Note: the PDK is modified. The flow below ran on ASAP7 with modified .lib files, in which the cells' delays, pin capacitances and power were randomly rescaled. The results are therefore not those of the original ASAP7. The other PDK files (.lef, .gds, wire RC) are unchanged.

<file path="config.mk">
export PLATFORM = asap7
export DESIGN_NAME = spi_burst_master
export DESIGN_NICKNAME = d
export VERILOG_FILES = /design/src/rtl/spi_burst_master.sv
export SDC_FILE = /design/constraint.sdc
export NUM_CORES = 1
export LEC_CHECK = 0
export BUFFER_PORTS_ARGS = -buffer_cell BUFx2_ASAP7_75t_R
export CAP_MARGIN = 20
export CELL_PAD_IN_SITES_DETAIL_PLACEMENT = 2
export CELL_PAD_IN_SITES_GLOBAL_PLACEMENT = 2
export CORE_MARGIN = 1
export CORE_UTILIZATION = 42
export CORNER = WC
export DETAILED_ROUTE_END_ITERATION = 16
export GPL_TIMING_DRIVEN = 1
export PLACE_DENSITY_LB_ADDON = 0.08
export SYNTH_ARGS = -nofsm -noshare
export SYNTH_HDL_FRONTEND = slang
export SYNTH_SLANG_ARGS = --single-unit
export WC_NLDM_LIB_FILES = /design/modified/asap7sc7p5t_AO_RVT_SS_nldm_211120.lib /design/modified/asap7sc7p5t_INVBUF_RVT_SS_nldm_220122.lib /design/modified/asap7sc7p5t_OA_RVT_SS_nldm_211120.lib /design/modified/asap7sc7p5t_SIMPLE_RVT_SS_nldm_211120.lib /design/modified/asap7sc7p5t_SEQ_RVT_SS_nldm_220123.lib
</file>
<file path="constraint.sdc">
# times in ps, capacitances in fF
create_clock -name sclk -period 880 [get_ports sclk]
set_input_delay 44 -clock sclk [delete_from_list [all_inputs] [get_ports sclk]]
set_output_delay 44 -clock sclk [all_outputs]
set_load 1 [all_outputs]
</file>
<file path="src/rtl/spi_burst_master.sv">
// SPI burst master: turns one host command into a header + N data byte frame on the shared slave bus.
// Optional SPI_MASTER_WR_READBACK_EN: capture the slave's old register contents (MSB first) during writes.
module spi_burst_master #(
    parameter int IDLE_CYCLES = 2
) (
    input  logic       sclk,
    input  logic       rst_n,
    input  logic       start,
    input  logic       wr,
    input  logic [2:0] ext_addr,
    input  logic [2:0] reg_addr,
    input  logic [2:0] len,
    input  logic [7:0] tx_data,
    input  logic       tx_valid,
    output logic       tx_ready,
    output logic [7:0] rx_data,
    output logic       rx_valid,
    output logic       busy,
    output logic       done,
    output logic       err,
    output logic       cs,
    output logic       mosi,
    input  logic       miso,
    input  logic       miso_oe
);

`ifdef SPI_MASTER_WR_READBACK_EN
    localparam logic READBACK = 1'b1;
`else
    localparam logic READBACK = 1'b0;
`endif

    localparam int GW = (IDLE_CYCLES > 2) ? $clog2(IDLE_CYCLES) : 1;
    localparam logic [GW-1:0] GAP_LAST = GW'(IDLE_CYCLES - 2);

    typedef enum logic [2:0] {S_IDLE, S_HDR, S_DATA, S_GAP, S_FLUSH, S_IGAP} state_t;

    state_t        state_reg, state_next;
    logic [2:0]    slot_reg, slot_next;
    logic [2:0]    byte_reg, byte_next;
    logic [GW-1:0] gap_reg, gap_next;
    logic [7:0]    sh_reg, sh_next;
    logic          wr_reg, wr_next;
    logic [2:0]    len_reg, len_next;
    logic          cap_en_reg, cap_en_next;
    logic          cap_reg, cap_next;
    logic          last_reg, last_next;
    logic [7:0]    rx_sh_reg, rx_sh_next;
    logic [7:0]    rx_data_reg, rx_data_next;
    logic          rx_valid_reg, rx_valid_next;
    logic          cs_reg, cs_next;
    logic          mosi_reg, mosi_next;
    logic          busy_reg, busy_next;
    logic          done_reg, done_next;
    logic          err_reg, err_next;
    logic          load;
    logic          miso_bit;
    logic [7:0]    hdr_vec;

    // Header is kept MSB-first so header and write data share one left-shifting register.
    assign hdr_vec  = {wr, ext_addr[0], ext_addr[1], ext_addr[2], 1'b0,
                       reg_addr[0], reg_addr[1], reg_addr[2]};
    assign miso_bit = miso_oe & miso;
    assign tx_ready = wr_reg && ((state_reg == S_HDR && slot_reg == 3'd7) || state_reg == S_GAP);

    always_comb begin
        state_next    = state_reg;
        slot_next     = slot_reg;
        byte_next     = byte_reg;
        gap_next      = gap_reg;
        sh_next       = sh_reg;
        wr_next       = wr_reg;
        len_next      = len_reg;
        cap_en_next   = cap_en_reg;
        cs_next       = cs_reg;
        mosi_next     = mosi_reg;
        busy_next     = busy_reg;
        err_next      = err_reg;
        done_next     = 1'b0;
        load          = 1'b0;
        rx_sh_next    = rx_sh_reg;
        rx_data_next  = rx_data_reg;
        rx_valid_next = 1'b0;

        case (state_reg)
            S_IDLE: begin
                if (start) begin
                    state_next  = S_HDR;
                    slot_next   = 3'd0;
                    byte_next   = 3'd0;
                    sh_next     = {hdr_vec[6:0], 1'b0};
                    mosi_next   = hdr_vec[7];
                    cs_next     = 1'b1;
                    busy_next   = 1'b1;
                    err_next    = 1'b0;
                    wr_next     = wr;
                    len_next    = len;
                    cap_en_next = !wr || READBACK;
                end
            end
            S_HDR: begin
                if (slot_reg == 3'd7) begin
                    load = 1'b1;
                end else begin
                    slot_next = slot_reg + 3'd1;
                    mosi_next = sh_reg[7];
                    sh_next   = {sh_reg[6:0], 1'b0};
                end
            end
            S_DATA: begin
                if (slot_reg == 3'd7) begin
                    mosi_next = 1'b0;
                    if (byte_reg == len_reg) begin
                        state_next = S_FLUSH;
                        cs_next    = 1'b0;
                    end else begin
                        state_next = S_GAP;
                        byte_next  = byte_reg + 3'd1;
                    end
                end else begin
                    slot_next = slot_reg + 3'd1;
                    mosi_next = sh_reg[7];
                    sh_next   = {sh_reg[6:0], 1'b0};
                end
            end
            S_GAP: load = 1'b1;
            S_FLUSH: begin
                state_next = S_IGAP;
                gap_next   = '0;
                done_next  = 1'b1;
            end
            S_IGAP: begin
                if (gap_reg == GAP_LAST) begin
                    state_next = S_IDLE;
                    busy_next  = 1'b0;
                end else begin
                    gap_next = gap_reg + 1'b1;
                end
            end
            default: state_next = S_IDLE;
        endcase

        // Byte load edge; a write with no byte on offer aborts the frame.
        if (load) begin
            if (wr_reg && !tx_valid) begin
                state_next = S_FLUSH;
                cs_next    = 1'b0;
                mosi_next  = 1'b0;
                err_next   = 1'b1;
            end else begin
                state_next = S_DATA;
                slot_next  = 3'd0;
                mosi_next  = wr_reg & tx_data[7];
                sh_next    = wr_reg ? {tx_data[6:0], 1'b0} : 8'h00;
            end
        end

        // Slot driven this cycle is sampled two edges later: cap_reg is the one-edge delay.
        cap_next  = cap_en_reg && (state_reg == S_DATA);
        last_next = (slot_reg == 3'd7);
        if (cap_reg) begin
            if (wr_reg)
                rx_sh_next = {rx_sh_reg[6:0], miso_bit};
            else
                rx_sh_next = {miso_bit, rx_sh_reg[7:1]};
            if (!miso_oe)
                err_next = 1'b1;
            if (last_reg) begin
                rx_data_next  = rx_sh_next;
                rx_valid_next = 1'b1;
            end
        end
    end

    always_ff @(posedge sclk or negedge rst_n) begin
        if (!rst_n) begin
            state_reg    <= S_IDLE;
            slot_reg     <= 3'd0;
            byte_reg     <= 3'd0;
            gap_reg      <= '0;
            sh_reg       <= 8'h00;
            wr_reg       <= 1'b0;
            len_reg      <= 3'd0;
            cap_en_reg   <= 1'b0;
            cap_reg      <= 1'b0;
            last_reg     <= 1'b0;
            rx_sh_reg    <= 8'h00;
            rx_data_reg  <= 8'h00;
            rx_valid_reg <= 1'b0;
            cs_reg       <= 1'b0;
            mosi_reg     <= 1'b0;
            busy_reg     <= 1'b0;
            done_reg     <= 1'b0;
            err_reg      <= 1'b0;
        end else begin
            state_reg    <= state_next;
            slot_reg     <= slot_next;
            byte_reg     <= byte_next;
            gap_reg      <= gap_next;
            sh_reg       <= sh_next;
            wr_reg       <= wr_next;
            len_reg      <= len_next;
            cap_en_reg   <= cap_en_next;
            cap_reg      <= cap_next;
            last_reg     <= last_next;
            rx_sh_reg    <= rx_sh_next;
            rx_data_reg  <= rx_data_next;
            rx_valid_reg <= rx_valid_next;
            cs_reg       <= cs_next;
            mosi_reg     <= mosi_next;
            busy_reg     <= busy_next;
            done_reg     <= done_next;
            err_reg      <= err_next;
        end
    end

    assign rx_data  = rx_data_reg;
    assign rx_valid = rx_valid_reg;
    assign busy     = busy_reg;
    assign done     = done_reg;
    assign err      = err_reg;
    assign cs       = cs_reg;
    assign mosi     = mosi_reg;

endmodule

</file>
<file path="asap7_excerpts/config.mk">
# Excerpt of asap7/config.mk
# The design's config.mk overrides what is set with ?=.
export DONT_USE_CELLS          = *x1p*_ASAP7* *xp*_ASAP7*
export DONT_USE_CELLS          += SDF* ICG*
export IO_PLACER_H             ?= M4
export IO_PLACER_V             ?= M5
export PLACE_DENSITY ?= 0.60
export MIN_ROUTING_LAYER       ?= M2
export MIN_CLK_ROUTING_LAYER   ?= M4
export MAX_ROUTING_LAYER       ?= M7
</file>
<file path="asap7_excerpts/tech.lef">
# Excerpt of asap7/lef/asap7_tech_1x_201209.lef
LAYER M1
  TYPE ROUTING ;
  DIRECTION VERTICAL ;
  PITCH 0.036 ;
  WIDTH 0.018 ;
END M1
LAYER M2
  TYPE ROUTING ;
  DIRECTION HORIZONTAL ;
  WIDTH 0.018 ;
  PITCH 0.045 0.036 ;
END M2
LAYER M3
  TYPE ROUTING ;
  DIRECTION VERTICAL ;
  PITCH 0.036 ;
  WIDTH 0.018 ;
END M3
LAYER M4
  TYPE ROUTING ;
  DIRECTION HORIZONTAL ;
  PITCH 0.048 ;
  WIDTH 0.024 ;
END M4
LAYER M5
  TYPE ROUTING ;
  DIRECTION VERTICAL ;
  PITCH 0.048 ;
  WIDTH 0.024 ;
END M5
LAYER M6
  TYPE ROUTING ;
  DIRECTION HORIZONTAL ;
  PITCH 0.064 ;
  WIDTH 0.032 ;
END M6
LAYER M7
  TYPE ROUTING ;
  DIRECTION VERTICAL ;
  PITCH 0.064 ;
  WIDTH 0.032 ;
  TYPE ROUTING ;
  DIRECTION VERTICAL ;
END M7
# Excerpt of asap7/lef/asap7sc7p5t_28_R_1x_220121a.lef
SITE asap7sc7p5t
  CLASS CORE ;
  SIZE 0.054 BY 0.270 ;
END asap7sc7p5t
</file>
<file path="asap7_excerpts/setRC.tcl">
# Excerpt of asap7/setRC.tcl
# Resistance in kohm and capacitance in fF, per um of wire. Final timing uses extracted values instead.
set_layer_rc -layer M2 -resistance 4.62311E-02 -capacitance 1.84542E-01
set_layer_rc -layer M3 -resistance 3.63251E-02 -capacitance 1.53955E-01
set_layer_rc -layer M4 -resistance 2.03083E-02 -capacitance 1.89434E-01
set_layer_rc -layer M5 -resistance 1.93005E-02 -capacitance 1.71593E-01
set_layer_rc -layer M6 -resistance 1.18619E-02 -capacitance 1.76146E-01
set_layer_rc -layer M7 -resistance 1.25311E-02 -capacitance 1.47030E-01
set_wire_rc -signal -resistance 3.23151E-02 -capacitance 1.73323E-01
set_wire_rc -clock -resistance 5.13971E-02 -capacitance 1.44549E-01
</file>
<file path="asap7_excerpts/modified/cells.lib">
/* modified .lib (not the original values) */
/* Excerpt of the modified library that the flow read. It holds, for a selection of cell families,
   the type with the most instances after synthesis of the first run. Some cells of the worst setup
   path after layout of the first run are included. Delay tables are given for some arcs of that
   path, cut to the rows and columns near its slews and loads. The other tables are samples, cut to
   their first index points. All files have the units and conditions of the first. Other cells,
   attributes and tables are omitted. */
/* /design/modified/asap7sc7p5t_AO_RVT_SS_nldm_211120.lib (modified) */
library (asap7sc7p5t_AO_RVT_SS_nldm_211120) {
  delay_model : table_lookup;
  capacitive_load_unit (1,ff);
  leakage_power_unit : "1pW";
  time_unit : "1ps";
  voltage_unit : "1V";
  input_threshold_pct_fall : 50;
  input_threshold_pct_rise : 50;
  nom_voltage : 0.63;
  output_threshold_pct_fall : 50;
  output_threshold_pct_rise : 50;
  slew_lower_threshold_pct_fall : 10;
  slew_lower_threshold_pct_rise : 10;
  slew_upper_threshold_pct_fall : 90;
  slew_upper_threshold_pct_rise : 90;
  lu_table_template (delay_template_7x7_x1) {
    variable_1 : input_net_transition;
    variable_2 : total_output_net_capacitance;
  }
  power_lut_template (power_template_7x7_x1) {
    variable_1 : input_transition_time;
    variable_2 : total_output_net_capacitance;
  }
  cell (AO21x1_ASAP7_75t_R) {
    area : 0.08748;
    leakage_power () {
      value : 2552.91;
    }
    pin (Y) {
      direction : output;
      function : "(A1 * A2) + (B)";
      max_capacitance : 46.08;
      timing () {
        related_pin : "A1";
        timing_sense : positive_unate;
        timing_type : combinational;
        cell_rise (delay_template_7x7_x1) {
          index_1 ("5, 10, 20");
          index_2 ("0.72, 1.44, 2.88");
          values ( \
            "25.2663, 30.6428, 40.5484", \
            "26.5593, 31.939, 41.8431", \
            "29.06, 34.4046, 44.312" \
          );
        }
      }
      internal_power () {
        related_pin : "B";
        when : "(!A1 * !A2)";
        rise_power (power_template_7x7_x1) {
          index_1 ("5, 10");
          index_2 ("0.72, 1.44, 2.88");
          values ( \
            "0.0503661, 0.0520184, 0.0532811", \
            "0.0489072, 0.0506234, 0.0520054" \
          );
        }
      }
    }
    pin (A1) {
      direction : input;
      capacitance : 0.653423;
      rise_capacitance : 0.653423;
      fall_capacitance : 0.643966;
    }
    pin (A2) {
      direction : input;
      capacitance : 0.67088;
      rise_capacitance : 0.670578;
      fall_capacitance : 0.67088;
    }
    pin (B) {
      direction : input;
      capacitance : 0.672009;
      rise_capacitance : 0.667183;
      fall_capacitance : 0.672009;
    }
  }
}
/* /design/modified/asap7sc7p5t_INVBUF_RVT_SS_nldm_220122.lib (modified) */
library (asap7sc7p5t_INVBUF_RVT_SS_nldm_211120) {
  lu_table_template (delay_template_7x7_x1) {
    variable_1 : input_net_transition;
    variable_2 : total_output_net_capacitance;
  }
  power_lut_template (power_template_7x7_x1) {
    variable_1 : input_transition_time;
    variable_2 : total_output_net_capacitance;
  }
  cell (BUFx2_ASAP7_75t_R) {
    area : 0.0729;
    leakage_power () {
      value : 1904.76;
    }
    pin (Y) {
      direction : output;
      function : "A";
      max_capacitance : 92.16;
      timing () {
        related_pin : "A";
        timing_sense : positive_unate;
        timing_type : combinational;
        cell_rise (delay_template_7x7_x1) {
          index_1 ("40, 80, 160");
          index_2 ("1.44, 2.88");
          values ( \
            "49.9147, 57.1144", \
            "63.7752, 71.1776", \
            "82.8659, 90.7212" \
          );
        }
      }
    }
    pin (A) {
      direction : input;
      capacitance : 0.46598;
      rise_capacitance : 0.46598;
      fall_capacitance : 0.465865;
    }
  }
  cell (INVx1_ASAP7_75t_R) {
    area : 0.04374;
    leakage_power () {
      value : 636.442;
    }
    pin (Y) {
      direction : output;
      function : "!A";
      max_capacitance : 46.08;
      internal_power () {
        related_pin : "A";
        rise_power (power_template_7x7_x1) {
          index_1 ("5, 10");
          index_2 ("0.72, 1.44, 2.88");
          values ( \
            "0.0527331, 0.0535472, 0.0541259", \
            "0.0512257, 0.052386, 0.0530682" \
          );
        }
      }
    }
    pin (A) {
      direction : input;
      capacitance : 0.654006;
      rise_capacitance : 0.654006;
      fall_capacitance : 0.653267;
    }
  }
  cell (INVx6_ASAP7_75t_R) {
    area : 0.11664;
    pin (Y) {
      direction : output;
      function : "!A";
      max_capacitance : 368.64;
      timing () {
        related_pin : "A";
        timing_sense : negative_unate;
        timing_type : combinational;
        cell_rise (delay_template_7x7_x1) {
          index_1 ("80, 160");
          index_2 ("5.76, 11.52");
          values ( \
            "43.5928, 60.9839", \
            "57.509, 81.4953" \
          );
        }
      }
    }
    pin (A) {
      direction : input;
      capacitance : 3.65206;
      rise_capacitance : 3.65206;
      fall_capacitance : 3.64779;
    }
  }
}
/* /design/modified/asap7sc7p5t_OA_RVT_SS_nldm_211120.lib (modified) */
library (asap7sc7p5t_OA_RVT_SS_nldm_211120) {
  lu_table_template (delay_template_7x7_x1) {
    variable_1 : input_net_transition;
    variable_2 : total_output_net_capacitance;
  }
  cell (OA211x2_ASAP7_75t_R) {
    area : 0.11664;
    pin (Y) {
      direction : output;
      function : "(A1 * B * C) + (A2 * B * C)";
      max_capacitance : 92.16;
      timing () {
        related_pin : "A2";
        timing_sense : positive_unate;
        timing_type : combinational;
        cell_rise (delay_template_7x7_x1) {
          index_1 ("20, 40, 80");
          index_2 ("2.88, 5.76, 11.52");
          values ( \
            "46.0951, 56.5492, 75.264", \
            "52.1093, 62.5561, 81.2654", \
            "62.3365, 72.8254, 91.5383" \
          );
        }
      }
    }
    pin (A1) {
      direction : input;
      capacitance : 0.502295;
      rise_capacitance : 0.49956;
      fall_capacitance : 0.502295;
    }
    pin (A2) {
      direction : input;
      capacitance : 0.534357;
      rise_capacitance : 0.534357;
      fall_capacitance : 0.533858;
    }
    pin (B) {
      direction : input;
      capacitance : 0.405086;
      rise_capacitance : 0.405086;
      fall_capacitance : 0.399528;
    }
    pin (C) {
      direction : input;
      capacitance : 0.416423;
      rise_capacitance : 0.416423;
      fall_capacitance : 0.408779;
    }
  }
  cell (OA21x2_ASAP7_75t_R) {
    area : 0.10206;
    leakage_power () {
      value : 2520.64;
    }
    pin (Y) {
      direction : output;
      function : "(A1 * B) + (A2 * B)";
      max_capacitance : 92.16;
    }
    pin (A1) {
      direction : input;
      capacitance : 0.569436;
      rise_capacitance : 0.564247;
      fall_capacitance : 0.569436;
    }
    pin (A2) {
      direction : input;
      capacitance : 0.602646;
      rise_capacitance : 0.602646;
      fall_capacitance : 0.601781;
    }
    pin (B) {
      direction : input;
      capacitance : 0.590085;
      rise_capacitance : 0.590085;
      fall_capacitance : 0.583357;
    }
  }
}
/* /design/modified/asap7sc7p5t_SIMPLE_RVT_SS_nldm_211120.lib (modified) */
library (asap7sc7p5t_SIMPLE_RVT_SS_nldm_211120) {
  lu_table_template (delay_template_7x7_x1) {
    variable_1 : input_net_transition;
    variable_2 : total_output_net_capacitance;
  }
  cell (AND2x2_ASAP7_75t_R) {
    area : 0.08748;
    leakage_power () {
      value : 2642.4;
    }
    pin (Y) {
      direction : output;
      function : "(A * B)";
      max_capacitance : 92.16;
    }
    pin (A) {
      direction : input;
      capacitance : 0.483296;
      rise_capacitance : 0.483296;
      fall_capacitance : 0.472126;
    }
    pin (B) {
      direction : input;
      capacitance : 0.529619;
      rise_capacitance : 0.529079;
      fall_capacitance : 0.529619;
    }
  }
  cell (AND2x4_ASAP7_75t_R) {
    area : 0.1458;
    pin (Y) {
      direction : output;
      function : "(A * B)";
      max_capacitance : 184.32;
      timing () {
        related_pin : "B";
        timing_sense : positive_unate;
        timing_type : combinational;
        cell_rise (delay_template_7x7_x1) {
          index_1 ("20, 40");
          index_2 ("5.76, 11.52, 23.04");
          values ( \
            "49.6242, 62.8839, 87.9641", \
            "57.8035, 71.0499, 96.1692" \
          );
        }
      }
    }
    pin (A) {
      direction : input;
      capacitance : 1.02904;
      rise_capacitance : 1.02904;
      fall_capacitance : 1.00793;
    }
    pin (B) {
      direction : input;
      capacitance : 0.988063;
      rise_capacitance : 0.987481;
      fall_capacitance : 0.988063;
    }
  }
  cell (NAND2x1_ASAP7_75t_R) {
    area : 0.08748;
    leakage_power () {
      value : 1835.82;
    }
    pin (Y) {
      direction : output;
      function : "(!A) + (!B)";
      max_capacitance : 46.08;
      timing () {
        related_pin : "A";
        timing_sense : negative_unate;
        timing_type : combinational;
        cell_rise (delay_template_7x7_x1) {
          index_1 ("5, 10");
          index_2 ("0.72, 1.44");
          values ( \
            "17.3606, 22.8654", \
            "19.2676, 24.8196" \
          );
        }
      }
    }
    pin (A) {
      direction : input;
      capacitance : 1.06363;
      rise_capacitance : 1.06363;
      fall_capacitance : 1.02628;
    }
    pin (B) {
      direction : input;
      capacitance : 1.06311;
      rise_capacitance : 1.063;
      fall_capacitance : 1.06311;
    }
  }
  cell (NOR2x1_ASAP7_75t_R) {
    area : 0.08748;
    leakage_power () {
      value : 1176.7;
    }
    pin (Y) {
      direction : output;
      function : "(!A * !B)";
      max_capacitance : 46.08;
      timing () {
        related_pin : "A";
        timing_sense : negative_unate;
        timing_type : combinational;
        cell_rise (delay_template_7x7_x1) {
          index_1 ("5, 10, 20");
          index_2 ("0.72, 1.44, 2.88");
          values ( \
            "16.4547, 21.9419, 32.7963", \
            "18.3806, 23.9085, 34.8075", \
            "21.7146, 27.2837, 38.2491" \
          );
        }
      }
    }
    pin (A) {
      direction : input;
      capacitance : 0.836782;
      rise_capacitance : 0.812652;
      fall_capacitance : 0.836782;
    }
    pin (B) {
      direction : input;
      capacitance : 0.850532;
      rise_capacitance : 0.850532;
      fall_capacitance : 0.848999;
    }
  }
  cell (OR3x2_ASAP7_75t_R) {
    area : 0.10206;
    leakage_power () {
      value : 3059.09;
    }
    pin (Y) {
      direction : output;
      function : "(A) + (B) + (C)";
      max_capacitance : 92.16;
      timing () {
        related_pin : "C";
        timing_sense : positive_unate;
        timing_type : combinational;
        cell_fall (delay_template_7x7_x1) {
          index_1 ("40, 80, 160");
          index_2 ("2.88, 5.76, 11.52, 23.04");
          values ( \
            "121.433, 139.702, 169.831, 223.196", \
            "133.527, 151.894, 182.088, 235.483", \
            "151.413, 170.627, 201.645, 255.922" \
          );
        }
      }
    }
    pin (A) {
      direction : input;
      capacitance : 0.659688;
      rise_capacitance : 0.659688;
      fall_capacitance : 0.658534;
    }
    pin (B) {
      direction : input;
      capacitance : 0.610512;
      rise_capacitance : 0.601946;
      fall_capacitance : 0.610512;
    }
    pin (C) {
      direction : input;
      capacitance : 0.645955;
      rise_capacitance : 0.635786;
      fall_capacitance : 0.645955;
    }
  }
  cell (TIEHIx1_ASAP7_75t_R) {
    area : 0.04374;
    leakage_power () {
      value : 1.53479;
    }
    pin (H) {
      direction : output;
      function : "1";
    }
  }
  cell (XOR2x2_ASAP7_75t_R) {
    area : 0.16038;
    leakage_power () {
      value : 3028.21;
    }
    pin (Y) {
      direction : output;
      function : "(A * !B) + (!A * B)";
      max_capacitance : 92.16;
      timing () {
        related_pin : "A";
        timing_sense : positive_unate;
        timing_type : combinational;
        when : "!B";
        cell_rise (delay_template_7x7_x1) {
          index_1 ("5, 10, 20");
          index_2 ("1.44, 2.88");
          values ( \
            "35.6363, 42.2231", \
            "37.2076, 43.7803", \
            "39.9145, 46.487" \
          );
        }
      }
    }
    pin (A) {
      direction : input;
      capacitance : 0.889618;
      rise_capacitance : 0.822682;
      fall_capacitance : 0.889618;
    }
    pin (B) {
      direction : input;
      capacitance : 0.946214;
      rise_capacitance : 0.946214;
      fall_capacitance : 0.93781;
    }
  }
}
/* /design/modified/asap7sc7p5t_SEQ_RVT_SS_nldm_220123.lib (modified) */
library (asap7sc7p5t_SEQ_RVT_SS_nldm_220123) {
  lu_table_template (delay_template_7x7) {
    variable_1 : input_net_transition;
    variable_2 : total_output_net_capacitance;
  }
  power_lut_template (passive_power_template_7x1) {
    variable_1 : input_transition_time;
  }
  cell (DFFASRHQNx1_ASAP7_75t_R) {
    area : 0.37908;
    leakage_power () {
      value : 4364.79;
    }
    pin (QN) {
      direction : output;
      function : "IQN";
      max_capacitance : 46.08;
      timing () {
        related_pin : "CLK";
        timing_sense : non_unate;
        timing_type : rising_edge;
        cell_fall (delay_template_7x7) {
          index_1 ("80, 160");
          index_2 ("2.88, 5.76");
          values ( \
            "137.592, 159.788", \
            "154.505, 176.704" \
          );
        }
      }
    }
    pin (CLK) {
      direction : input;
      capacitance : 0.503419;
      rise_capacitance : 0.503419;
      fall_capacitance : 0.502739;
      internal_power () {
        when : "(!D * !RESETN * !SETN * !QN)";
        rise_power (passive_power_template_7x1) {
          index_1 ("5, 10");
          values ( \
            "0.186796, 0.185412" \
          );
        }
      }
    }
    pin (D) {
      direction : input;
      capacitance : 0.612261;
      rise_capacitance : 0.612261;
      fall_capacitance : 0.605164;
    }
    pin (RESETN) {
      direction : input;
      capacitance : 0.816669;
      rise_capacitance : 0.816669;
      fall_capacitance : 0.813237;
    }
    pin (SETN) {
      direction : input;
      capacitance : 1.19064;
      rise_capacitance : 1.19064;
      fall_capacitance : 1.19004;
    }
    ff (IQN,IQNN) {
      clear : "!SETN";
      clocked_on : "CLK";
      next_state : "!D";
      preset : "!RESETN";
    }
  }
}
</file>
(results with the modified .lib)
; Use of the excerpt's cells after synthesis of the first run
[synth_cell_usage]
columns = lib_cell, n, area_um2
row1 = DFFASRHQNx1, 46, 17.438
row2 = INVx1, 46, 2.012
row3 = AO21x1, 31, 2.712
row4 = NOR2x1, 19, 1.662
row5 = OA21x2, 11, 1.123
row6 = AND2x2, 11, 0.962
row7 = NAND2x1, 10, 0.875
row8 = BUFx2, 8, 0.583
row9 = XOR2x2, 3, 0.481
row10 = AND2x4, 3, 0.437
row11 = OA211x2, 3, 0.350
row12 = OR3x2, 2, 0.204
row13 = INVx6, 1, 0.117
row14 = TIEHIx1, 1, 0.044
row15 = types not in the excerpt (18), 49, 6.226
row16 = total, 244, 35.225

; Worst setup path after layout of the first run, arc by arc
; Extracted parasitics: loads include the wires, and delays are computed at the effective capacitance, not at the whole load.
[layout_launch]
path_kind = flip-flop to output port
launch_clock_arrival_ps = 123.5
[layout_path_arcs]
columns = lib_cell, pins, edge_in_out, wire_delay_in_ps, input_transition_ps, load_cap_fF, arc_delay_ps
row1 = DFFASRHQNx1, CLK -> QN, rise -> fall, 0.0, 104.3, 4.06, 151.5
row2 = OR3x2, C -> Y, fall -> fall, 0.5, 79.7, 7.78, 162.1
row3 = INVx6, A -> Y, fall -> rise, 0.6, 103.1, 3.10, 38.7
row4 = OA211x2, A2 -> Y, rise -> rise, 0.1, 48.4, 3.54, 56.5
row5 = AND2x4, B -> Y, rise -> rise, 0.2, 38.7, 7.64, 61.1
row6 = BUFx2, A -> Y, rise -> rise, 1.0, 52.4, 1.28, 53.4
[layout_capture]
arrival_time_ps = 649.4
required_time_ps = 836.0
slack_ps = 186.6

(results with the modified .lib)
==> results.py, run 1 <==
metrics = {
    "status": {
        "status": "completed",
    },
    "hold_path": {
        "min_from": "start",
        "hold_end": "byte_reg[1]",
        "hold_class": "input pin to register",
        "whs_path_depth": 4,
    },
    "placement": {
        "io_buffer_count": 38,
        "dpl_worst_slack_ps": 272,
        "place_congestion": 0.506,
        "post-dp-hpwl_um": 556,
    },
    "routing": {
        "totalWireLength_um": 802,
        "vias": 2609,
        "vias_per_cell": 6.11,
        "wl_per_cell_um": 1.88,
        "drc": 0,
        "first_iter_violations": 62,
        "dr.pass1.iters": 3,
        "ant_nets": 0,
    },
    "critical_path": {
        "r2r_setup_slack_ps": 250,
        "path_buf_inv": 2,
        "rr_worst_depth": 6,
        "cp.required_ps": 836,
        "critical_path_class": "register to output port",
        "crit_chain": "OR3x2 -> INVx6 -> OA211x2 -> AND2x4 -> BUFx2",
        "worst_path_max_delay_cell": "OR3x2",
        "critical-path-top-delay-family": "simple AND/OR/NAND/NOR gates",
        "crit_path_end_kind": "output port",
        "cp_max_fo": 11,
        "worstPathArrival_ps": 649,
        "r2r_end": "state_reg[2]",
        "critPathMaxStageDelay_ps": 162,
        "r2r_start": "slot_reg[0]",
        "cp-start-kind": "register",
    },
    "synth": {
        "synth-main-ff-cell": "DFFASRHQNx1",
        "synth_comb_area_leader": "compound AO/OA/AOI/OAI gates",
        "ys_seq_area_share_pct": 49.5,
        "syn_area_sq_um": 35.2,
        "synth_top_area_share_pct": 49.5,
        "synthXorXnorAreaFrac_pct": 1.37,
        "avgSynthCellArea_sq_um": 0.144,
        "synth-seq-cells": 46,
        "ys_async_sr_fraction_pct": 100,
        "synth_compound_area_share_pct": 23.7,
        "ys_top_cells_by_area": "DFFASRHQNx1 (50%), AO21x1 (7.7%), INVx1 (5.7%)",
        "netlist_instances": 244,
        "ys_types": 32,
        "yosys.area_share.simple_pct": 16.1,
        "synth_warnings": 1,
        "synth_fa_ha_area_share_pct": 0,
        "yosysTopAreaCell": "DFFASRHQNx1",
    },
    "sta": {
        "worst_pin_slew_ps": 240,
        "maxSlewViolCount": 0,
        "min_period_ps": 693,
        "fmax_mhz": 1440,
        "rsz0062_at_grt": "no",
        "finalSetupViolCount": 0,
        "finalHoldViolCount": 0,
        "fin_worst_skew_ps": 14.9,
        "fin_ws_ps": 187,
        "finalSetupTns_ps": 0,
        "hold-worst-slack_ps": 8.72,
        "finalCritPeriodShare_pct": 78.8,
        "max_slew_margin_pct": 24.9,
    },
    "layout": {
        "mostFrequentLayoutCell": "BUFx2",
        "antenna-diode-count": 0,
        "n_fill_cell": 570,
        "final_cell_mix": "BUFx2 (78), INVx1 (46), DFFASRHQNx1 (46), TIEHIx1 (46), AO21x1 (31)",
        "nets": 384,
        "area_delta_synth_final_pct": 26.5,
        "fin_util_pct": 54.8,
        "drive_gt1_share_pct": 36.0,
    },
    "floorplanning": {
        "die_area_sq_um": 125,
        "boundaryPins": 39,
        "fp.dieH_um": 11.2,
        "core_area_sq_um": 81.3,
        "core.rowCount": 33,
        "die_w_um": 11.2,
        "initial_core_util_pct": 43.3,
    },
    "cts": {
        "clkSinkCount": 46,
        "cts_buffers": 5,
        "cts_buffer_depth": 2,
        "cts_setup_buffers": 0,
        "clock_latency_ps": 123,
        "cts_root_buf": "BUFx2",
        "htree_levels": 2,
        "clk_pin_slew_worst_paths_ps": 104,
        "cts_tree": "built",
    },
    "global_route": {
        "grt_use_total_pct": 8.43,
        "grt_max_degree": 35,
        "grt_pass1_vias": 2734,
        "grt_pass1_wl_um": 1330,
        "grt.overflow.total": 0,
    },
    "power": {
        "leakagePower_uw": 0.514,
        "p_per_area_nw_per_um2": 4240,
        "peakVddDrop_mv": 1.17,
    },
    "job": {
        "drv_cap": 0,
    },
}
==> what timing repair did <==
action / in CTS / in global routing
gates resized for setup: 0 / 0
hold buffers: 36 / 0
endpoints found under the hold margin: 27 / 0
==> per-layer routing <==
metal / global-route usage (%) / wire length (um)
M2: 17.4 / 300
M3: 18.8 / 430
M4: 2.22 / 44
M5: 2.31 / 26
M6: 0 / 0
M7: 0 / 0
==> kinds of logic after synthesis <==
| group | after synthesis |
|---|---|
| AO/OA/AOI/OAI | 76 |
| buffers and inverters | 59 |
| flip-flops | 46 |
| AND/OR/NAND/NOR | 59 |
| XOR/XNOR | 3 |
| other | 1 |
==> synthesized netlist by cell type (all sizes together) (2+ instances only) <==
library cell,n
AND2,14
AND3,7
AO21,31
AO22,2
AO221,2
AO222,6
AO32,10
AOI21,2
BUF,12
DFFASRHQN,46
INV,47
NAND2,10
NOR2,19
OA21,11
OA211,3
OAI21,7
OR2,3
OR3,4
XOR2,3
==> worst register-to-register path: stages (launching register included) <==
cell	delay [ps]
DFFASRHQNx1	152
OR3x2	163
INVx6	39
OA211x2	57
AND2x4	61
AO32x2	66
OR2x6	65
==> layout make-up <==
type                            instances  area (sq um)  area share, %
Clock buffer                            6         0.802           1.80
Clock inverter                          2         0.175          0.393
Inverter                               47          2.13           4.78
Multi-Input combinational cell        138          14.5           32.5
Sequential cell                        46          17.4           39.1
Tap cell                               66          1.92           4.32
Tie cell                               46          2.01           4.51
Timing Repair Buffer                   76          5.58           12.5
==> worst max-delay path by stage <==
stage	depth (start not counted)	endpoint	start
floorplan	6	state_reg[2]	slot_reg[0]
global placement	6	state_reg[2]	slot_reg[0]
detailed placement	6	state_reg[2]	slot_reg[0]
CTS	5	tx_ready	slot_reg[0]
global route	5	tx_ready	slot_reg[0]
finish	5	tx_ready	slot_reg[0]
==> power by group <==
| part | leakage (uW) | internal (uW) | switching (uW) |
|---|---|---|---|
| clock network | 0.0173 | 13.9 | 18.2 |
| logic | 0.393 | 38.1 | 51.5 |
| registers | 0.104 | 53.3 | 13.7 |
| total | 0.514 | 105 | 83.5 |
==> through the flow <==
stage          cells  cell area, sq um  power, uW
3_5_place_dp     383              41.0        151
2_1_floorplan    289              37.2        136
4_1_cts          427              44.6        189
3_3_place_gp     383              41.0        149
5_1_grt          427              44.6        197
6_report         427              44.6        189
No activity file was read; power rests on OpenSTA's default activity.
==> run 2, diff against run 1 <==
--- a/config.mk
+++ b/config.mk
@@ -10,7 +10,7 @@
 export CELL_PAD_IN_SITES_DETAIL_PLACEMENT = 2
 export CELL_PAD_IN_SITES_GLOBAL_PLACEMENT = 2
 export CORE_MARGIN = 1
-export CORE_UTILIZATION = 42
+export CORE_UTILIZATION = 39
 export CORNER = WC
 export DETAILED_ROUTE_END_ITERATION = 16
 export GPL_TIMING_DRIVEN = 1
==> constraint.sdc (replaced) <==
# times in ps, capacitances in fF
create_clock -name sclk -period 656 [get_ports sclk]
set_input_delay 32.8 -clock sclk [delete_from_list [all_inputs] [get_ports sclk]]
set_output_delay 32.8 -clock sclk [all_outputs]
set_load 1 [all_outputs]
(results with the modified .lib)
==> results.py, run 2 (synthesized netlist as in run 1, its figures left out) <==
metrics = {
    "status": {
        "status": "completed",
    },
    "floorplanning": {
        "fp.dieH_um": 11.5,
        "die_w_um": 11.5,
        "initial_core_util_pct": 40.6,
        "boundaryPins": 39,
        "die_area_sq_um": 132,
        "core_area_sq_um": 86.8,
        "core.rowCount": 34,
    },
    "global_route": {
        "grt_pass1_wl_um": 1290,
        "grt.overflow.total": 0,
        "grt_use_total_pct": 7.48,
        "grt_max_degree": 47,
        "grt_pass1_vias": 2637,
    },
    "power": {
        "clockPowerShare_pct": 11.8,
        "internal-power_uw": 131,
        "peakVddDrop_mv": 1.56,
        "share_comb_of_total_power_pct": 52.3,
        "swShare_pct": 45.3,
        "p_per_area_nw_per_um2": 5360,
        "p_sw_uw": 109,
        "leakagePower_uw": 0.514,
        "p_total_uw": 240,
        "p_seq_share_pct": 35.9,
    },
    "sta": {
        "finalSetupTns_ps": 0,
        "worst_pin_slew_ps": 220,
        "finalSetupViolCount": 0,
        "max_slew_margin_pct": 31.3,
        "maxSlewViolCount": 0,
        "min_period_ps": 629,
        "fin_worst_skew_ps": 14.0,
        "rsz0062_at_grt": "no",
        "finalHoldViolCount": 0,
        "hold-worst-slack_ps": 10.5,
        "finalCritPeriodShare_pct": 95.9,
        "fmax_mhz": 1590,
    },
    "placement": {
        "place_congestion": 0.512,
        "io_buffer_count": 38,
        "post-dp-hpwl_um": 558,
    },
    "critical_path": {
        "worstPathArrival_ps": 596,
        "cp-start-kind": "register",
        "cp_max_fo": 11,
        "cp.required_ps": 623,
        "critical_path_class": "register to output port",
        "crit_path_end_kind": "output port",
    },
    "cts": {
        "cts_buffers": 5,
        "clkSinkCount": 46,
        "cts_root_buf": "BUFx2",
        "cts_tree": "built",
        "clk_pin_slew_worst_paths_ps": 93,
        "cts_buffer_depth": 2,
        "htree_levels": 2,
        "clock_latency_ps": 118,
        "cts_resized": 0,
    },
    "routing": {
        "totalWireLength_um": 782,
        "ant_nets": 0,
        "wl_per_cell_um": 1.80,
        "first_iter_violations": 57,
        "vias": 2602,
        "drc": 0,
        "vias_per_cell": 5.98,
        "dr.pass1.iters": 3,
    },
    "hold_path": {
        "hold_class": "input pin to register",
    },
    "layout": {
        "mostFrequentLayoutCell": "BUFx2",
        "n_fill_cell": 640,
        "final_cell_mix": "BUFx2 (81), INVx1 (46), DFFASRHQNx1 (46), TIEHIx1 (46), AO21x1 (31)",
        "antenna-diode-count": 0,
        "nets": 391,
        "area_delta_synth_final_pct": 27.1,
        "drive_gt1_share_pct": 37.1,
    },
    "job": {
        "drv_cap": 0,
    },
}
-- run 2: cell count changes in the layout (fill, tap and decap cells not counted), sizes merged --
cell	before	now
BUF	82	88
-- run 2: layer usage --
metal / up-vias / global-route usage [%] / routed length, um
M7: - / 0 / 0
M6: 0 / 0 / 0
M5: 0 / 2.23 / 32
M4: 35 / 1.76 / 34
M3: 78 / 15.8 / 410
M2: 1478 / 16.6 / 305
M1: 1011 / - / -
-- run 2: path summary, 6_finish.rpt --
check	startpoint	to	slack [ps]	cells past startpoint
worst max-delay path	slot_reg[1]	tx_ready	27	5
worst min-delay path	len[1]	len_reg[1]	10	4
worst max register to register	state_reg[1]	sh_reg[6]	71	5
worst min register to register	cs	cs	98	1
max in group asynchronous	rst_n	sh_reg[5]	572	4
min in group asynchronous	rst_n	state_reg[0]	16	4
-- run 2: what timing repair did --
item,4_1_cts,5_1_grt
hold buffers,35,4
setup buffers,1,0
setup endpoints to repair,1,0
hold endpoints to repair,61,4
-- run 2: critical path, cell delays in order (launching register included) --
cell	delay [ps]
DFFASRHQNx1	136
OR3x2	139
INVx6	34
OA211x2	54
AND2x4	61
BUFx2	54
-- run 2: layout make-up --
class	instances	area, sq um	share of cell area [%]
sequential	46	17.4	39.0
multi-input combinational	138	14.5	32.4
timing repair buffer	83	6.21	13.9
inverter	47	2.13	4.76
tie	46	2.01	4.50
tap	68	1.98	4.43
clock buffer	5	0.365	0.814
clock inverter	2	0.117	0.261
-- run 2: stage by stage --
stage	utilization [%]	setup WS, ps	cells	instance area, sq um
after floorplan	-	95.4	289	37.2
after global placement	47.7	75.2	388	41.3
after detailed placement	47.7	65.5	388	41.3
after CTS	51.3	21.1	431	44.5
after global routing	51.6	6.46	435	44.8
final	51.6	26.8	435	44.8
-- run 2: power by group through the flow --
stage	Sequential (uW)	Clock (uW)	Combinational, uW
after detailed placement	87.8	0	116
final	86.2	28.3	125
after CTS	86.3	29.3	125
after global placement	87.1	0	115
after floorplan	84.0	0	98.7
after global routing	87.7	30.8	134
==> run 3, diff against run 2 <==
--- a/config.mk
+++ b/config.mk
@@ -10,7 +10,7 @@
 export CELL_PAD_IN_SITES_DETAIL_PLACEMENT = 2
 export CELL_PAD_IN_SITES_GLOBAL_PLACEMENT = 2
 export CORE_MARGIN = 1
-export CORE_UTILIZATION = 39
+export CORE_UTILIZATION = 42
 export CORNER = WC
 export DETAILED_ROUTE_END_ITERATION = 16
 export GPL_TIMING_DRIVEN = 1
==> constraint.sdc (replaced) <==
# times in ps, capacitances in fF
create_clock -name sclk -period 740 [get_ports sclk]
set_input_delay 37 -clock sclk [delete_from_list [all_inputs] [get_ports sclk]]
set_output_delay 37 -clock sclk [all_outputs]
set_load 1 [all_outputs]
(results with the modified .lib)
==> results.py, run 3 (synthesized netlist as in run 1, its figures left out) <==
metrics = {
    "layout": {
        "nets": 387,
        "antenna-diode-count": 0,
        "n_fill_cell": 577,
        "final_cell_mix": "BUFx2 (79), INVx1 (46), DFFASRHQNx1 (46), TIEHIx1 (46), AO21x1 (31)",
        "post-route-cell-area_sq_um": 44.8,
        "mostFrequentLayoutCell": "BUFx2",
        "drive_gt1_share_pct": 36.4,
        "area_delta_synth_final_pct": 27.2,
    },
    "cts": {
        "cts_buffers": 5,
        "cts_setup_buffers": 0,
        "ctsHoldBuffers": 36,
        "htree_levels": 2,
        "clk_pin_slew_worst_paths_ps": 99,
        "cts_root_buf": "BUFx2",
        "cts_resized": 0,
        "clkSinkCount": 46,
        "cts_buffer_depth": 2,
        "clock_latency_ps": 121,
        "cts_tree": "built",
    },
    "global_route": {
        "grt_pass1_wl_um": 1400,
        "grt_max_degree": 33,
        "groute.layer.m4.usage_pct": 2.25,
        "grt_util_m3_pct": 19.8,
        "busiest_layer": "M3",
        "m2_usage_pct": 18.5,
        "grt_use_total_pct": 8.90,
        "grt.overflow.total": 0,
        "grt_pass1_vias": 2726,
    },
    "critical_path": {
        "crit_path_end_kind": "output port",
        "cp-startpoint": "slot_reg[0]",
        "critical_path_class": "register to output port",
        "r2r_start": "slot_reg[0]",
        "worstPathArrival_ps": 646,
        "cp_max_fo": 11,
        "cp.required_ps": 703,
        "cp-start-kind": "register",
    },
    "routing": {
        "vias_per_cell": 6.30,
        "dr.pass1.iters": 3,
        "vias": 2702,
        "drc": 0,
        "totalWireLength_um": 871,
        "first_iter_violations": 52,
        "ant_nets": 0,
        "wl_per_cell_um": 2.03,
    },
    "power": {
        "p_per_area_nw_per_um2": 5080,
        "p_sw_uw": 99.2,
        "swShare_pct": 43.6,
        "p_seq_share_pct": 34.9,
        "peakVddDrop_mv": 1.53,
        "internal-power_uw": 128,
        "leakagePower_uw": 0.519,
        "clockPowerShare_pct": 17.1,
        "share_comb_of_total_power_pct": 48.1,
    },
    "sta": {
        "finalHoldViolCount": 0,
        "hold-worst-slack_ps": 7.43,
        "finalSetupTns_ps": 0,
        "worst_pin_slew_ps": 224,
        "finalCritPeriodShare_pct": 92.3,
        "maxSlewViolCount": 0,
        "fin_worst_skew_ps": 14.2,
        "min_period_ps": 683,
        "max_slew_margin_pct": 30.0,
        "fin_ws_ps": 56.8,
        "finalSetupViolCount": 0,
        "rsz0062_at_grt": "no",
        "fmax_mhz": 1460,
    },
    "status": {
        "status": "completed",
    },
    "hold_path": {
        "min_from": "start",
        "hold_class": "input pin to register",
    },
    "placement": {
        "dpl_cell_area_sq_um": 41.1,
        "io_buffer_count": 38,
        "place_congestion": 0.506,
        "post-dp-hpwl_um": 557,
        "dpl_worst_slack_ps": 131,
    },
    "floorplanning": {
        "initial_core_util_pct": 43.3,
        "core_area_sq_um": 81.3,
        "die_w_um": 11.2,
        "fp.dieH_um": 11.2,
        "die_area_sq_um": 125,
        "boundaryPins": 39,
        "core.rowCount": 33,
    },
    "job": {
        "drv_cap": 0,
    },
}
[run 3: per-layer routing]
layer  vias up  routed length (um)  part of all wire (%)
M1        1003                   -                     -
M2        1530                 313                    36
M3         134                 468                    54
M4          35                  56                   6.4
M5           0                  33                   3.8
M6           0                   0                     0
M7           -                   0                     0
[run 3: power by group through the flow]
stage / Clock, uW / Combinational, uW / Sequential (uW)
2_1_floorplan: 0 / 87.6 / 74.5
5_1_grt: 40.7 / 115 / 80.9
4_1_cts: 38.9 / 107 / 79.1
3_5_place_dp: 0 / 99.6 / 80.4
3_3_place_gp: 0 / 98.3 / 79.9
6_report: 38.9 / 109 / 79.3
[run 3: area by class of cell]
type	instances	area, sq um	area share [%]
Inverter	47	2.13	4.75
Clock buffer	7	0.948	2.12
Timing Repair Buffer	79	5.83	13.0
Tap cell	66	1.92	4.30
Tie cell	46	2.01	4.49
Multi-Input combinational cell	138	14.5	32.4
Sequential cell	46	17.4	38.9
[run 3: final timing paths]
kind                                endpoint  depth (start not counted)  slack, ps
worst max-delay path                tx_ready                          5         57
worst min-delay path             byte_reg[1]                          4          7
worst max register to register  state_reg[2]                          6        110
worst min register to register            cs                          1        101
max in group asynchronous          sh_reg[6]                          4        631
min in group asynchronous         len_reg[0]                          4         23
[run 3: per-stage QoR]
stage	total power, uW	utilization, %	cells
finish	228	55.1	429
detailed placement	180	50.6	385
global route	237	55.1	429
global placement	178	50.6	385
floorplan	162	-	289
CTS	226	55.0	428
[run 3: critical path, stage by stage (launching register included)]
cell         delay (ps)
DFFASRHQNx1         150
OR3x2               162
INVx6                40
OA211x2              57
AND2x4               62
BUFx2                54
